==> config.mk <==
export PLATFORM = ihp-sg13g2
export DESIGN_NAME = onehot_encoder_seq
export DESIGN_NICKNAME = d
export VERILOG_FILES = /design/src/rtl/onehot_encoder_seq.sv
export SDC_FILE = /design/constraint.sdc
export NUM_CORES = 1
export LEC_CHECK = 0
export ABC_AREA = 1
export BUFFER_PORTS_ARGS = -buffer_cell sg13g2_buf_2
export CORE_MARGIN = 30
export CORE_UTILIZATION = 35
export DETAILED_ROUTE_END_ITERATION = 7
export MAX_ROUTING_LAYER = Metal4
export SYNTH_ARGS = -nofsm -noshare
export SYNTH_HDL_FRONTEND = slang
export SYNTH_SLANG_ARGS = --single-unit
export TNS_END_PERCENT = 5
==> constraint.sdc <==
create_clock -name clk -period 1.1 [get_ports clk]
set_input_delay 0.11 -clock clk [delete_from_list [all_inputs] [get_ports clk]]
set_output_delay 0.11 -clock clk [all_outputs]
set_load 0.01 [all_outputs]
==> src/rtl/onehot_encoder_seq.sv <==
// onehot_encoder_seq: turns a request vector into a stream of set-bit indices,
// one per valid/ready beat; an all-zero vector yields a single error beat.
module onehot_encoder_seq #(
  parameter int WIDTH     = 16,
  parameter int CODE_W    = 4,
  parameter bit LSB_FIRST = 1'b1
) (
  input  logic              clk,
  input  logic              rst,
  input  logic              in_valid,
  output logic              in_ready,
  input  logic [WIDTH-1:0]  in_vec,
  output logic              out_valid,
  input  logic              out_ready,
  output logic [CODE_W-1:0] out_code,
  output logic              out_last,
  output logic              out_err,
  output logic              busy
);

  typedef enum logic [1:0] {
    IDLE  = 2'd0,
    EMIT  = 2'd1,
    EMPTY = 2'd2
  } state_t;

  state_t            state_q, state_d;
  logic [WIDTH-1:0]  pend_q, pend_d;
  logic [CODE_W-1:0] sel_idx;
  logic [WIDTH-1:0]  sel_oh;
  logic              single;
  logic              emit, empty;

  // Last match in scan order wins, so scan away from the preferred end.
  always_comb begin
    sel_idx = '0;
    sel_oh  = '0;
    if (LSB_FIRST) begin
      for (int i = WIDTH - 1; i >= 0; i--) begin
        if (pend_q[i]) begin
          sel_idx   = CODE_W'(i);
          sel_oh    = '0;
          sel_oh[i] = 1'b1;
        end
      end
    end else begin
      for (int i = 0; i < WIDTH; i++) begin
        if (pend_q[i]) begin
          sel_idx   = CODE_W'(i);
          sel_oh    = '0;
          sel_oh[i] = 1'b1;
        end
      end
    end
  end

  assign single = (pend_q & (pend_q - WIDTH'(1))) == '0;

  // Outputs are masked by rst so nothing leaks while reset is held.
  assign emit      = (state_q == EMIT) && !rst;
  assign empty     = (state_q == EMPTY) && !rst;
  assign in_ready  = (state_q == IDLE) && !rst;
  assign out_valid = emit || empty;
  assign busy      = emit || empty;
  assign out_code  = emit ? sel_idx : '0;
  assign out_last  = (emit && single) || empty;
  assign out_err   = empty;

  always_comb begin
    state_d = state_q;
    pend_d  = pend_q;
    unique case (state_q)
      IDLE: begin
        if (in_valid) begin
          pend_d  = in_vec;
          state_d = (|in_vec) ? EMIT : EMPTY;
        end
      end
      EMIT: begin
        if (out_ready) begin
          pend_d = pend_q & ~sel_oh;
          if (single) state_d = IDLE;
        end
      end
      EMPTY: begin
        if (out_ready) state_d = IDLE;
      end
      default: begin
        state_d = IDLE;
        pend_d  = '0;
      end
    endcase
  end

  always_ff @(posedge clk) begin
    if (rst) begin
      state_q <= IDLE;
      pend_q  <= '0;
    end else begin
      state_q <= state_d;
      pend_q  <= pend_d;
    end
  end

endmodule

==> results summary, run 1 <==
The flow ran to the end, but the final reports show violations. The final reports fail on setup timing. The average cell area after synthesis came out at 12.10 um2.

The worst hold path begins at rst. The most common library cell in the layout ignoring fill and taps is buf_1. The wire length reported by the detailed router came out at 6360 um. The worst register-to-register path begins at pend_q[1].

By area the synthesized netlist is led by dfrbpq_1, nand2_1, a21oi_1, a221oi_1, inv_1. The count of nets left with antenna violations once routing finished came out at 0. The max-slew violation count is 0.

The post-route DRC violation count came out at 0. The required time of the critical path is just under 1000 ps. The number of antenna violations at the first check in global routing is 0. Setup repair after global routing could not meet its margin everywhere. The worst setup path is captured at an output port.

The effective utilization at floorplan came out at 35.37%. The peak fanout along the critical path came out at 6. The cell area after technology mapping came out at 0.002457 mm2. The highest attainable clock frequency came out at ~660 MHz. The worst path uses 138.0% of the clock period. The final hold violation count was 0.

The detailed-route vias per instance is 5.268. Dividing total power by cell area gives a power density of 1194 mW/mm2. The die is 143.8 um wide. The die covers 0.02067 mm2. The tap cell instance count came out at 0. The number of synthesized register bits came out at 18.

The library cell used as clock root buffer is buf_4. The total leakage power came out at 227.6 nW. The global-route wire length before repair came out at approximately 9800 um.

The routed wire length per instance is 20.32 um. The number of max-fanout violations in the final report is 0. The number of levels in the clock H-tree is 2.

Entering global routing, the biggest net connects 9 pins. The start point of the critical path is pend_q[1]. The worst setup path is launched from a flip-flop.

Row generation in the floorplan step produced 22 rows. The number of design-rule violations left by the first detailed-router iteration came out at 81. After layout, the minimum clock period comes to 1518 ps.

The instance count along the most critical hold path is 2. For this block, wires on Metal2 add up to 3506 um. The total length of routed Metal4 wires is around 190 um. The insertion delay to the later sink of the worst-skew pair came out at 190 ps. In this run the deepest clock path goes through 2 buffers. Summed over all instances, the cell type with the most area after synthesis is dfrbpq_1. After synthesis, the largest area contributor takes up 35.90% of total cell area. The library cells used most frequently in the layout, excluding fill and tap cells, are buf_1, buf_2, nand2_1, inv_1, a21oi_1. Headroom to the max-slew limit came out at 88.11%. Setup slack on the critical path of the routed design comes to -418.5 ps.

The post-layout instance count excluding filler cells came out at 313. The final route contains 1649 vias. The tree built by TritonCTS fans out to 18 sinks.

The setup path with the least slack is of type flip-flop to output port. The height of the chip came out at 143.8 um. The setup slack on the worst flop-to-flop path is -310 ps. The via count of the first global-routing pass was 1646. The register area share after synthesis came out at 35.90%. From synthesis to final layout, the design area changed by 41.29%. TritonCTS built the clock tree. The final layout net count is 333. The core region area came out at 0.006946 mm2. The cell count of the worst reg-to-reg path came out at 11.

The clock buffer count from CTS is 5. Once detailed placement completed, the half-perimeter wirelength came to 5220 um. The Metal3 wire length came out at 2664 um. The global routing usage summed across all routing layers is 6.034%. The total of endpoints with negative setup slack in the final report came out at 7.

The overall overflow remaining after global route came out at 0. The number of hold buffers added after CTS came out at 0. The cell count after synthesis is roughly 200. The capture point of the worst reg-to-reg path is state_q[1]. The total number of yosys warnings is 1. The slew of the pin with the lowest slew margin is 298.2 ps.

The final estimated routing congestion in global placement came out at between 0.6 and 0.7. The worst hold path terminates at pend_q[0]. The clock tree skew after final layout came out at approximately 5.7 ps. The number of instances in the placed design is 303.

The setup TNS is -1247 ps. The distinct cell type count after synthesis came out at 22. Of the cells placed in the final design, the portion with a size suffix greater than 1 is between 20% and 30%.

Before antenna repair, the detailed router went through 4 iterations. The number of max-cap violations is 0. The clock slew at the register clock pins of the worst setup and hold paths is 40 ps. The repair_antennas step left the layout with diodes totalling 0.

The quantity of I/O buffers inserted on ports came out at 28. The path category of the worst min-delay check is primary input to flip-flop. 29 I/O pins were placed. The maximum resistive drop on vdd is 19.26 mV. At the worst endpoint, the arrival time is 1410 ps.
logic make-up (layout without fill, tap and decap cells):
kind of cell	count (synthesis)	in the layout	share of synthesized area [%]
other	1	18	0.2954
AO/OA/AOI/OAI	46	46	19.71
flip-flops	18	18	35.90
AND/OR/NAND/NOR	102	102	35.23
buffers and inverters	36	129	8.863
through the flow:
step | instance area (um2) | total power [mW] | util (%) | setup WS [ps] | hold slack, ps
global route | 3471 | 4.451 | 49.97 | -541.7 | 85.92
detailed placement | 3237 | 3.515 | 46.60 | -183.6 | 286.8
global placement | 3237 | 3.493 | 46.60 | -181.3 | 291.6
floorplan | 2584 | 2.678 | - | -80.56 | 165.8
CTS | 3362 | 3.938 | 48.41 | -400.6 | 82.10
finish | 3471 | 4.143 | 49.97 | -418.5 | 83.61
state kept, by name, indices dropped and copies added, names as in the netlist:
signal,count
pend_q,16
state_q,2
worst max-delay path, cell delays in order, from the launching register on:
cell      delay (ps)
dfrbpq_2         190
nor2_2            70
nand2_2          120
nor2_2           160
nand3_1          150
o21ai_1          130
nand3_1          140
o21ai_1          130
buf_2            110
report_power, final:
group          internal, mW  switching, mW  total, mW
Combinational          1.04           1.41       2.44
Sequential             1.25          0.107       1.36
Clock                 0.173          0.167      0.340
layer usage:
layer   track usage (%)  part of all wire [%]  up-vias
Metal1                -                     -      900
Metal2            11.22                    55      714
Metal3            6.688                    42       35
Metal4                0                   3.0        0
Metal5                -                     0        -
cell usage after synthesis:
master and number:
a221oi_1 11, nand2_2 6, buf_2 3, a21oi_1 22, buf_1 4, and4_1 1, nor2b_2 1, nor3_2 1
dfrbpq_1 18, nor2b_1 2, inv_1 27, nand2b_1 5, nor3_1 3, nand2_1 39, tiehi 1, inv_2 2
nor2_2 6, nor4_1 5, a22oi_1 4, nor2_1 20, o21ai_1 9, nand3_1 13
area by class of cell:
| cell class | count | area [um2] |
|---|---|---|
| inverter | 29 | 174.2 |
| sequential | 18 | 890.9 |
| fill | 449 | 3475 |
| timing repair buffer | 93 | 763.9 |
| clock inverter | 2 | 10.89 |
| multi-input combinational | 148 | 1428 |
| clock buffer | 5 | 72.58 |
| tie | 18 | 130.6 |
worst max path at each step:
stage / end / slack (ps) / cells past startpoint
2_1_floorplan: state_q[1] / -80 / 12
3_3_place_gp: out_last / -180 / 8
3_5_place_dp: state_q[1] / -180 / 12
4_1_cts: out_last / -400 / 8
5_1_grt: out_last / -540 / 8
6_report: out_last / -420 / 8
repair_timing:
| action | 4_1_cts | 5_1_grt |
|---|---|---|
| endpoints found under the setup margin | 12 | 25 |
| pin swaps | 1 | 11 |
| setup buffers | 0 | 3 |
| gates resized for setup | 12 | 25 |
(Power assumes the default switching activity.)
==> inputs of run 2 (changes only) <==
Settings changed: MAX_ROUTING_LAYER Metal4 to not set.
==> results summary, run 2 (synthesis results as in run 1) <==
Run status: finished, violations left (unchanged). Failing checks: setup timing (unchanged). The time the worst path needs with I/O delays and setup came out at 1519 ps (was 1518 ps). The number of antenna violations at the first check in global routing is 0 (unchanged). The number of buffers on the longest clock path came out at 2 (unchanged). The source of the worst hold timing path was rst (unchanged). The number of optimization iterations in the first detailed-route pass is 4 (unchanged). The areal power density over the cells came out at 1197 mW/mm2 (was 1194 mW/mm2). The peak fanout along the critical path came to 6 (unchanged). The total leakage power came out at 227.6 nW (unchanged).

The via count of the first global-routing pass is 1645 (was 1646). The tap cell instance count came out at 0 (unchanged). The Metal4 capacity usage during global routing is 0% (unchanged). The internal power summed over all cells was 2.462 mW (about the same). The residual antenna-violating net count after detailed routing was 0 (unchanged).

The number of clock sinks came out at 18 (unchanged). The worst reg2reg path startpoint is pend_q[1] (unchanged). The detailed placement HPWL is 5220 um (unchanged).

The capture point of the worst reg-to-reg path was state_q[1] (unchanged). The flip-flop count of the largest register after layout came out at 16 (unchanged). The cell type of the slowest stage on the worst timing path is dfrbpq_2 (unchanged). The highest attainable clock frequency came out at 658.4 MHz (was 658.6 MHz). The maximum number of pins on one net before global-route repair is 9 (unchanged). The number of design-rule violations left by the first detailed-router iteration came out at 76 (was 81). The instance count along the most critical hold path is 2 (unchanged).

The max-slew violation count is 0 (unchanged). The most common library cell in the layout ignoring fill and taps was buf_1 (unchanged). The cell count of the worst reg-to-reg path was 11 (unchanged). The number of max-fanout violations in the final report was 0 (unchanged). The total of endpoints with negative setup slack in the final report came out at 8 (was 7). The height of the chip was 143.8 um (unchanged). The number of instances in the placed design came to 303 (unchanged).

The net switching share of the total power came to 40.71% (was 40.57%). The slew of the pin with the lowest slew margin came out at 300.8 ps (was 298.2 ps). The fraction of layout cells with a size suffix above 1 is 27.80% (unchanged).

The final estimated routing congestion in global placement came out at 0.5097 (was 0.6299). The number of fillers in the final layout is 449 (unchanged). The critical path's largest stage delay came to 190 ps (about the same).

The Metal3 track utilization from global routing came to 6.688% (unchanged). The share of the clock period used by the worst path after layout was 138.1% (was 138.0%). The placement row count came out at 22 (unchanged).

The final standard cell utilization of the core was 49.97% (unchanged). Cell chain of the critical path: nor2_2, nand2_2, nor2_2, nand3_1, o21ai_1, nand3_1, o21ai_1, buf_2 (unchanged). Registers with the highest flip-flop counts: pend_q x16, state_q x2 (unchanged). The family with the most delay on the worst path was simple AND/OR/NAND/NOR gates (unchanged). The setup slack on the worst flop-to-flop path came out at -310 ps (about the same). The routed via count came out at 1667 (was 1649). The sink of the worst hold path was pend_q[0] (unchanged). The Metal2 usage in global routing came out at 11.15% (was 11.22%). The post-layout worst setup margin is -418.8 ps (was -418.5 ps). The wire length reported by the detailed router came to 6377 um (was 6360 um). The final layout net count is 333 (unchanged).

The global routing usage summed across all routing layers is 4.330% (was 6.034%). The post-route DRC violation count is 0 (unchanged). The effective utilization at floorplan was 35.37% (unchanged). The required time of the critical path came to 990 ps (about the same).

The relative slew slack is 88.00% (was 88.11%). The number of max-cap violations was 0 (unchanged). The detailed-route vias per instance is 5.326 (was 5.268).

The width of the die was 143.8 um (unchanged). The register with the most flip-flops is pend_q (unchanged). The library cell used as clock root buffer is buf_4 (unchanged).

The global-route wire length before repair came to 9720 um (was 9756 um). The number of antenna repair diodes is 0 (unchanged). The overall overflow remaining after global route is 0 (unchanged). The most congested layer reported by global routing is Metal2 (unchanged). The sequential share of power is 32.8% (about the same). The clock slew at the register clock pins of the worst setup and hold paths is 40 ps (about the same). The final hold violation count came out at 0 (unchanged).

The endpoint kind of the worst setup timing path was an output port (unchanged). The quantity of I/O buffers inserted on ports is 28 (unchanged). The buffering stage count on the worst path with inverters included is 1 (unchanged). The CTS tree is done (unchanged). The signal arrival time at the worst endpoint came to 1410 ps (about the same). The full die area came out at 0.02067 mm2 (unchanged). The insertion delay to the later sink of the worst-skew pair is 190 ps (about the same). Setup repair after global routing missed its margin: true (unchanged). The path category of the worst min-delay check was primary input to flip-flop (unchanged). The fraction of power consumed by combinational cells came out at 59.0% (about the same). The category of the worst setup path launch point was a flip-flop (unchanged). Most frequent cells in the layout: buf_1, buf_2, nand2_1, inv_1, a21oi_1 (unchanged). The I/O pin total came to 29 (unchanged). The number of levels in the clock H-tree came out at 2 (unchanged). The portion of total power attributed to the clock network is 8.2% (about the same). The clock buffer count from CTS came out at 5 (unchanged).

The path type of the worst setup path is flip-flop to output port (unchanged). The routed wire length per instance came out at 20.37 um (was 20.32 um). The net load switching power is 1.691 mW (was 1.680 mW). The clock tree skew after final layout is 5.398 ps (was 5.729 ps). The post-layout instance count excluding filler cells came out at 313 (unchanged). The synthesis-to-finish area growth is 41.29% (unchanged). The maximum resistive drop on vdd was 19.09 mV (was 19.26 mV).

The core region area came out at 0.006946 mm2 (unchanged).
run 2: cell counts in the layout (fill, tap and decap cells not counted):
No cell type changed its count.
run 2: layout make-up:
cell class / count / area [um2] / share of cell area [%]
multi-input cells: 148 / 1428 / 41.14
flip-flops and latches: 18 / 890.9 / 25.67
repair buffers: 93 / 763.9 / 22.01
inverters: 29 / 174.2 / 5.018
tie cells: 18 / 130.6 / 3.764
clock buffers: 5 / 72.58 / 2.091
clock inverters: 2 / 10.89 / 0.3136
run 2: power groups by stage:
stage                     clock network, mW  registers, mW  logic, mW
final                                 0.340           1.36       2.45
after global routing                  0.379           1.38       2.69
after CTS                             0.352           1.34       2.24
after detailed placement                  0           1.35       2.17
after global placement                    0           1.34       2.16
after floorplan                           0           1.35       1.33
run 2: how the worst max path moves through the flow:
stage / endpoint / cells after the start / from
finish: out_last / 8 / pend_q[1]
global route: out_last / 8 / pend_q[1]
CTS: out_last / 8 / pend_q[3]
detailed placement: state_q[1] / 12 / pend_q[6]
global placement: out_last / 8 / pend_q[9]
floorplan: state_q[1] / 12 / pend_q[0]
run 2: per-stage QoR:
stage | setup slack [ps] | cell area [um2] | hold WS [ps] | TNS (ps) | power, mW
floorplan | -80.56 | 2584 | 165.8 | -433.5 | 2.678
global placement | -181.3 | 3237 | 291.6 | -509.2 | 3.493
detailed placement | -183.6 | 3237 | 286.8 | -565.4 | 3.515
CTS | -400.6 | 3362 | 82.10 | -1032 | 3.938
finish | -418.8 | 3471 | 85.93 | -1251 | 4.153
global route | -541.6 | 3471 | 85.99 | -2426 | 4.451
run 2: per-layer routing:
metal	wire length (um)	vias up
Metal1	-	900
Metal2	3511	728
Metal3	2671	39
Metal4	194	0
Metal5	0	-
run 2: what timing repair did:
item,CTS,global route
setup endpoints to repair,12,25
endpoints found under the hold margin,0,0
setup buffers,0,3
hold buffers,0,0
resized for setup,12,25
pin swaps,1,11
==> inputs of run 3 (changes only) <==
Settings changed: CTS_CLUSTER_SIZE set to 5, PLACE_DENSITY set to 0.6.
==> results summary, run 3 (synthesis results as in run 1) <==
Run status: finished, violations left (unchanged). Failing checks: setup timing (unchanged). The overall overflow remaining after global route came to 0 (unchanged). The buffering stage count on the worst path with inverters included was 1 (unchanged). The final standard cell utilization of the core came out at 50.13% (was 49.97%). The post-layout instance count excluding filler cells was 315 (was 313). The post-route DRC violation count is 0 (unchanged).

The cell type of the slowest stage on the worst timing path is dfrbpq_2 (unchanged). The tap cell instance count came out at 0 (unchanged). The full die area came out at 0.02067 mm2 (unchanged). The global-route wire length before repair came out at 9828 um (was 9720 um). The via count of the first global-routing pass is 1696 (was 1645). The quantity of I/O buffers inserted on ports is 28 (unchanged). The synthesis-to-finish area growth is 41.73% (was 41.29%).

Cell chain of the critical path: nor2_2, nand2_2, nor2_2, nand3_1, o21ai_1, nand3_1, o21ai_1, buf_2 (unchanged). The number of design-rule violations left by the first detailed-router iteration is 68 (was 76). The residual antenna-violating net count after detailed routing is 0 (unchanged). The total leakage power is 223.7 nW (was 227.6 nW).

The signal arrival time at the worst endpoint is 1370 ps (was 1410 ps). The worst hold slack after final layout came out at 89.14 ps (was 85.93 ps). The required time of the critical path came out at 990 ps (about the same). The width of the die is 143.8 um (unchanged).

The family with the most delay on the worst path is simple AND/OR/NAND/NOR gates (unchanged). The sequential share of power came out at 32.6% (was 32.8%). The share of the clock period used by the worst path after layout came out at 134.3% (was 138.1%). Setup repair after global routing missed its margin: true (unchanged). The global routing usage summed across all routing layers is 4.246% (was 4.330%). The number of max-fanout violations in the final report came out at 0 (unchanged). The path category of the worst min-delay check is primary input to flip-flop (unchanged). The library cell used as clock root buffer is buf_4 (unchanged). The net switching share of the total power came to 40.10% (was 40.71%).

The detailed placement HPWL came out at 5183 um (was 5220 um). The flip-flop count of the largest register after layout is 16 (unchanged). The start point of the critical path was pend_q[2] (was pend_q[1]). The fraction of layout cells with a size suffix above 1 came out at 24.76% (was 27.80%). The placement row count came to 22 (unchanged). The total power after layout is 4.135 mW (was 4.153 mW). The highest attainable clock frequency came to 676.9 MHz (was 658.4 MHz). The source of the worst hold timing path was rst (unchanged). The number of antenna repair diodes came to 0 (unchanged). The maximum resistive drop on vdd came out at 10.82 mV (was 19.09 mV). The detailed-route vias per instance was 5.165 (was 5.326). Most frequent cells in the layout: buf_1, nand2_1, buf_2, inv_1, a21oi_1 (was buf_1, buf_2, nand2_1, inv_1, a21oi_1). The endpoint kind of the worst setup timing path is an output port (unchanged).

The number of optimization iterations in the first detailed-route pass is 4 (unchanged). The worst reg2reg path startpoint is pend_q[2] (was pend_q[1]). The time the worst path needs with I/O delays and setup is 1477 ps (was 1519 ps).

The number of levels in the clock H-tree was 2 (unchanged). The instance count along the most critical hold path is 2 (unchanged). The CTS tree was done (unchanged). The total placed instance area is 0.003259 mm2 (was 0.003237 mm2). The most common library cell in the layout ignoring fill and taps is buf_1 (unchanged). The height of the chip was 143.8 um (unchanged). The critical path's largest stage delay came out at 190 ps (about the same). The category of the worst setup path launch point is a flip-flop (unchanged).

The insertion delay to the later sink of the worst-skew pair was 190 ps (about the same). The peak fanout along the critical path came out at 6 (unchanged). The areal power density over the cells came out at 1188 mW/mm2 (was 1197 mW/mm2).

The number of buffers on the longest clock path is 2 (unchanged). The number of instances in the placed design came out at 304 (was 303). The maximum number of pins on one net before global-route repair is 9 (unchanged). The clock tree skew after final layout is 4.547 ps (was 5.398 ps).

The number of antenna violations at the first check in global routing is 0 (unchanged). The final hold violation count came out at 0 (unchanged). The total of endpoints with negative setup slack in the final report is 6 (was 8).

The number of max-cap violations came out at 0 (unchanged). The sink of the worst hold path is pend_q[0] (unchanged). The setup TNS was -1224 ps (was -1251 ps).

The effective utilization at floorplan is 35.37% (unchanged). The wire length reported by the detailed router is 6204 um (was 6377 um). The portion of total power attributed to the clock network was 8.2% (about the same). The core region area is 0.006946 mm2 (unchanged). The routed via count came out at 1627 (was 1667).

Registers with the highest flip-flop counts: pend_q x16, state_q x2 (unchanged). The clock buffer count from CTS is 5 (unchanged). The number of clock sinks was 18 (unchanged).

The slew of the pin with the lowest slew margin is 207.4 ps (was 300.8 ps). The register with the most flip-flops is pend_q (unchanged). The final instance area is 0.003482 mm2 (was 0.003471 mm2). The I/O pin total is 29 (unchanged).

The fraction of power consumed by combinational cells came out at 59.1% (was 59.0%). The post-layout worst setup margin came out at -377.4 ps (was -418.8 ps). The path type of the worst setup path is flip-flop to output port (unchanged). The clock slew at the register clock pins of the worst setup and hold paths came out at 40 ps (about the same). The net load switching power came out at 1.658 mW (was 1.691 mW).

The final layout net count came out at 335 (was 333). The capture point of the worst reg-to-reg path is state_q[1] (unchanged). The max-slew violation count is 0 (unchanged). The cell count of the worst reg-to-reg path is 11 (unchanged). The setup slack on the worst flop-to-flop path is -280 ps (was -310 ps). The relative slew slack came out at 91.73% (was 88.00%). The routed wire length per instance came out at 19.70 um (was 20.37 um).

The final estimated routing congestion in global placement is 0.5168 (was 0.5097). The internal power summed over all cells was 2.477 mW (was 2.462 mW). The worst setup slack after placement came out at -179.5 ps (was -183.6 ps).
==> run 3: per-layer routing <==
| layer | part of all wire (%) | vias up | routed length, um | GRT usage, % |
|---|---|---|---|---|
| Metal3 | 44 | 28 | 2712 | 6.897 |
| Metal5 | 0 | - | 0 | 0 |
| Metal4 | 2.6 | 0 | 160 | 0 |
| Metal1 | - | 900 | - | - |
| Metal2 | 54 | 699 | 3331 | 10.49 |
==> run 3: final cells by class <==
type | instances | area [um2]
multi-input cells | 148 | 1417
inverters | 29 | 170.6
repair buffers | 95 | 789.3
clock inverters | 2 | 10.89
clock buffers | 5 | 72.58
tie cells | 18 | 130.6
fillers | 466 | 3464
flip-flops and latches | 18 | 890.9
==> run 3: worst max path at each step <==
stage,end,slack [ps],cells past startpoint
2_1_floorplan,state_q[1],-80,12
3_3_place_gp,out_last,-190,8
3_5_place_dp,state_q[1],-180,12
4_1_cts,out_last,-340,10
5_1_grt,out_last,-520,8
6_report,out_last,-380,8
==> run 3: timing repair <==
item | in CTS | in global routing
setup buffers | 2 | 2
gates resized for setup | 7 | 21
pin swaps | 1 | 7
hold buffers | 0 | 0
endpoints found under the setup margin | 13 | 24
==> run 3: worst register-to-register path, delay by kind of cell (launching register included) <==
kind                   cells  stage delay, ps
and+or+nand+nor            9             830
buffers and inverters      1             100
DFF                        1             190
AOI/OAI and AO/OA          1             160
==> run 3: power groups by stage <==
stage	Sequential (mW)	Clock [mW]	Combinational, mW
2_1_floorplan	1.35	0	1.33
3_3_place_gp	1.34	0	2.21
3_5_place_dp	1.35	0	2.21
4_1_cts	1.34	0.355	2.29
5_1_grt	1.37	0.374	2.72
6_report	1.35	0.340	2.45
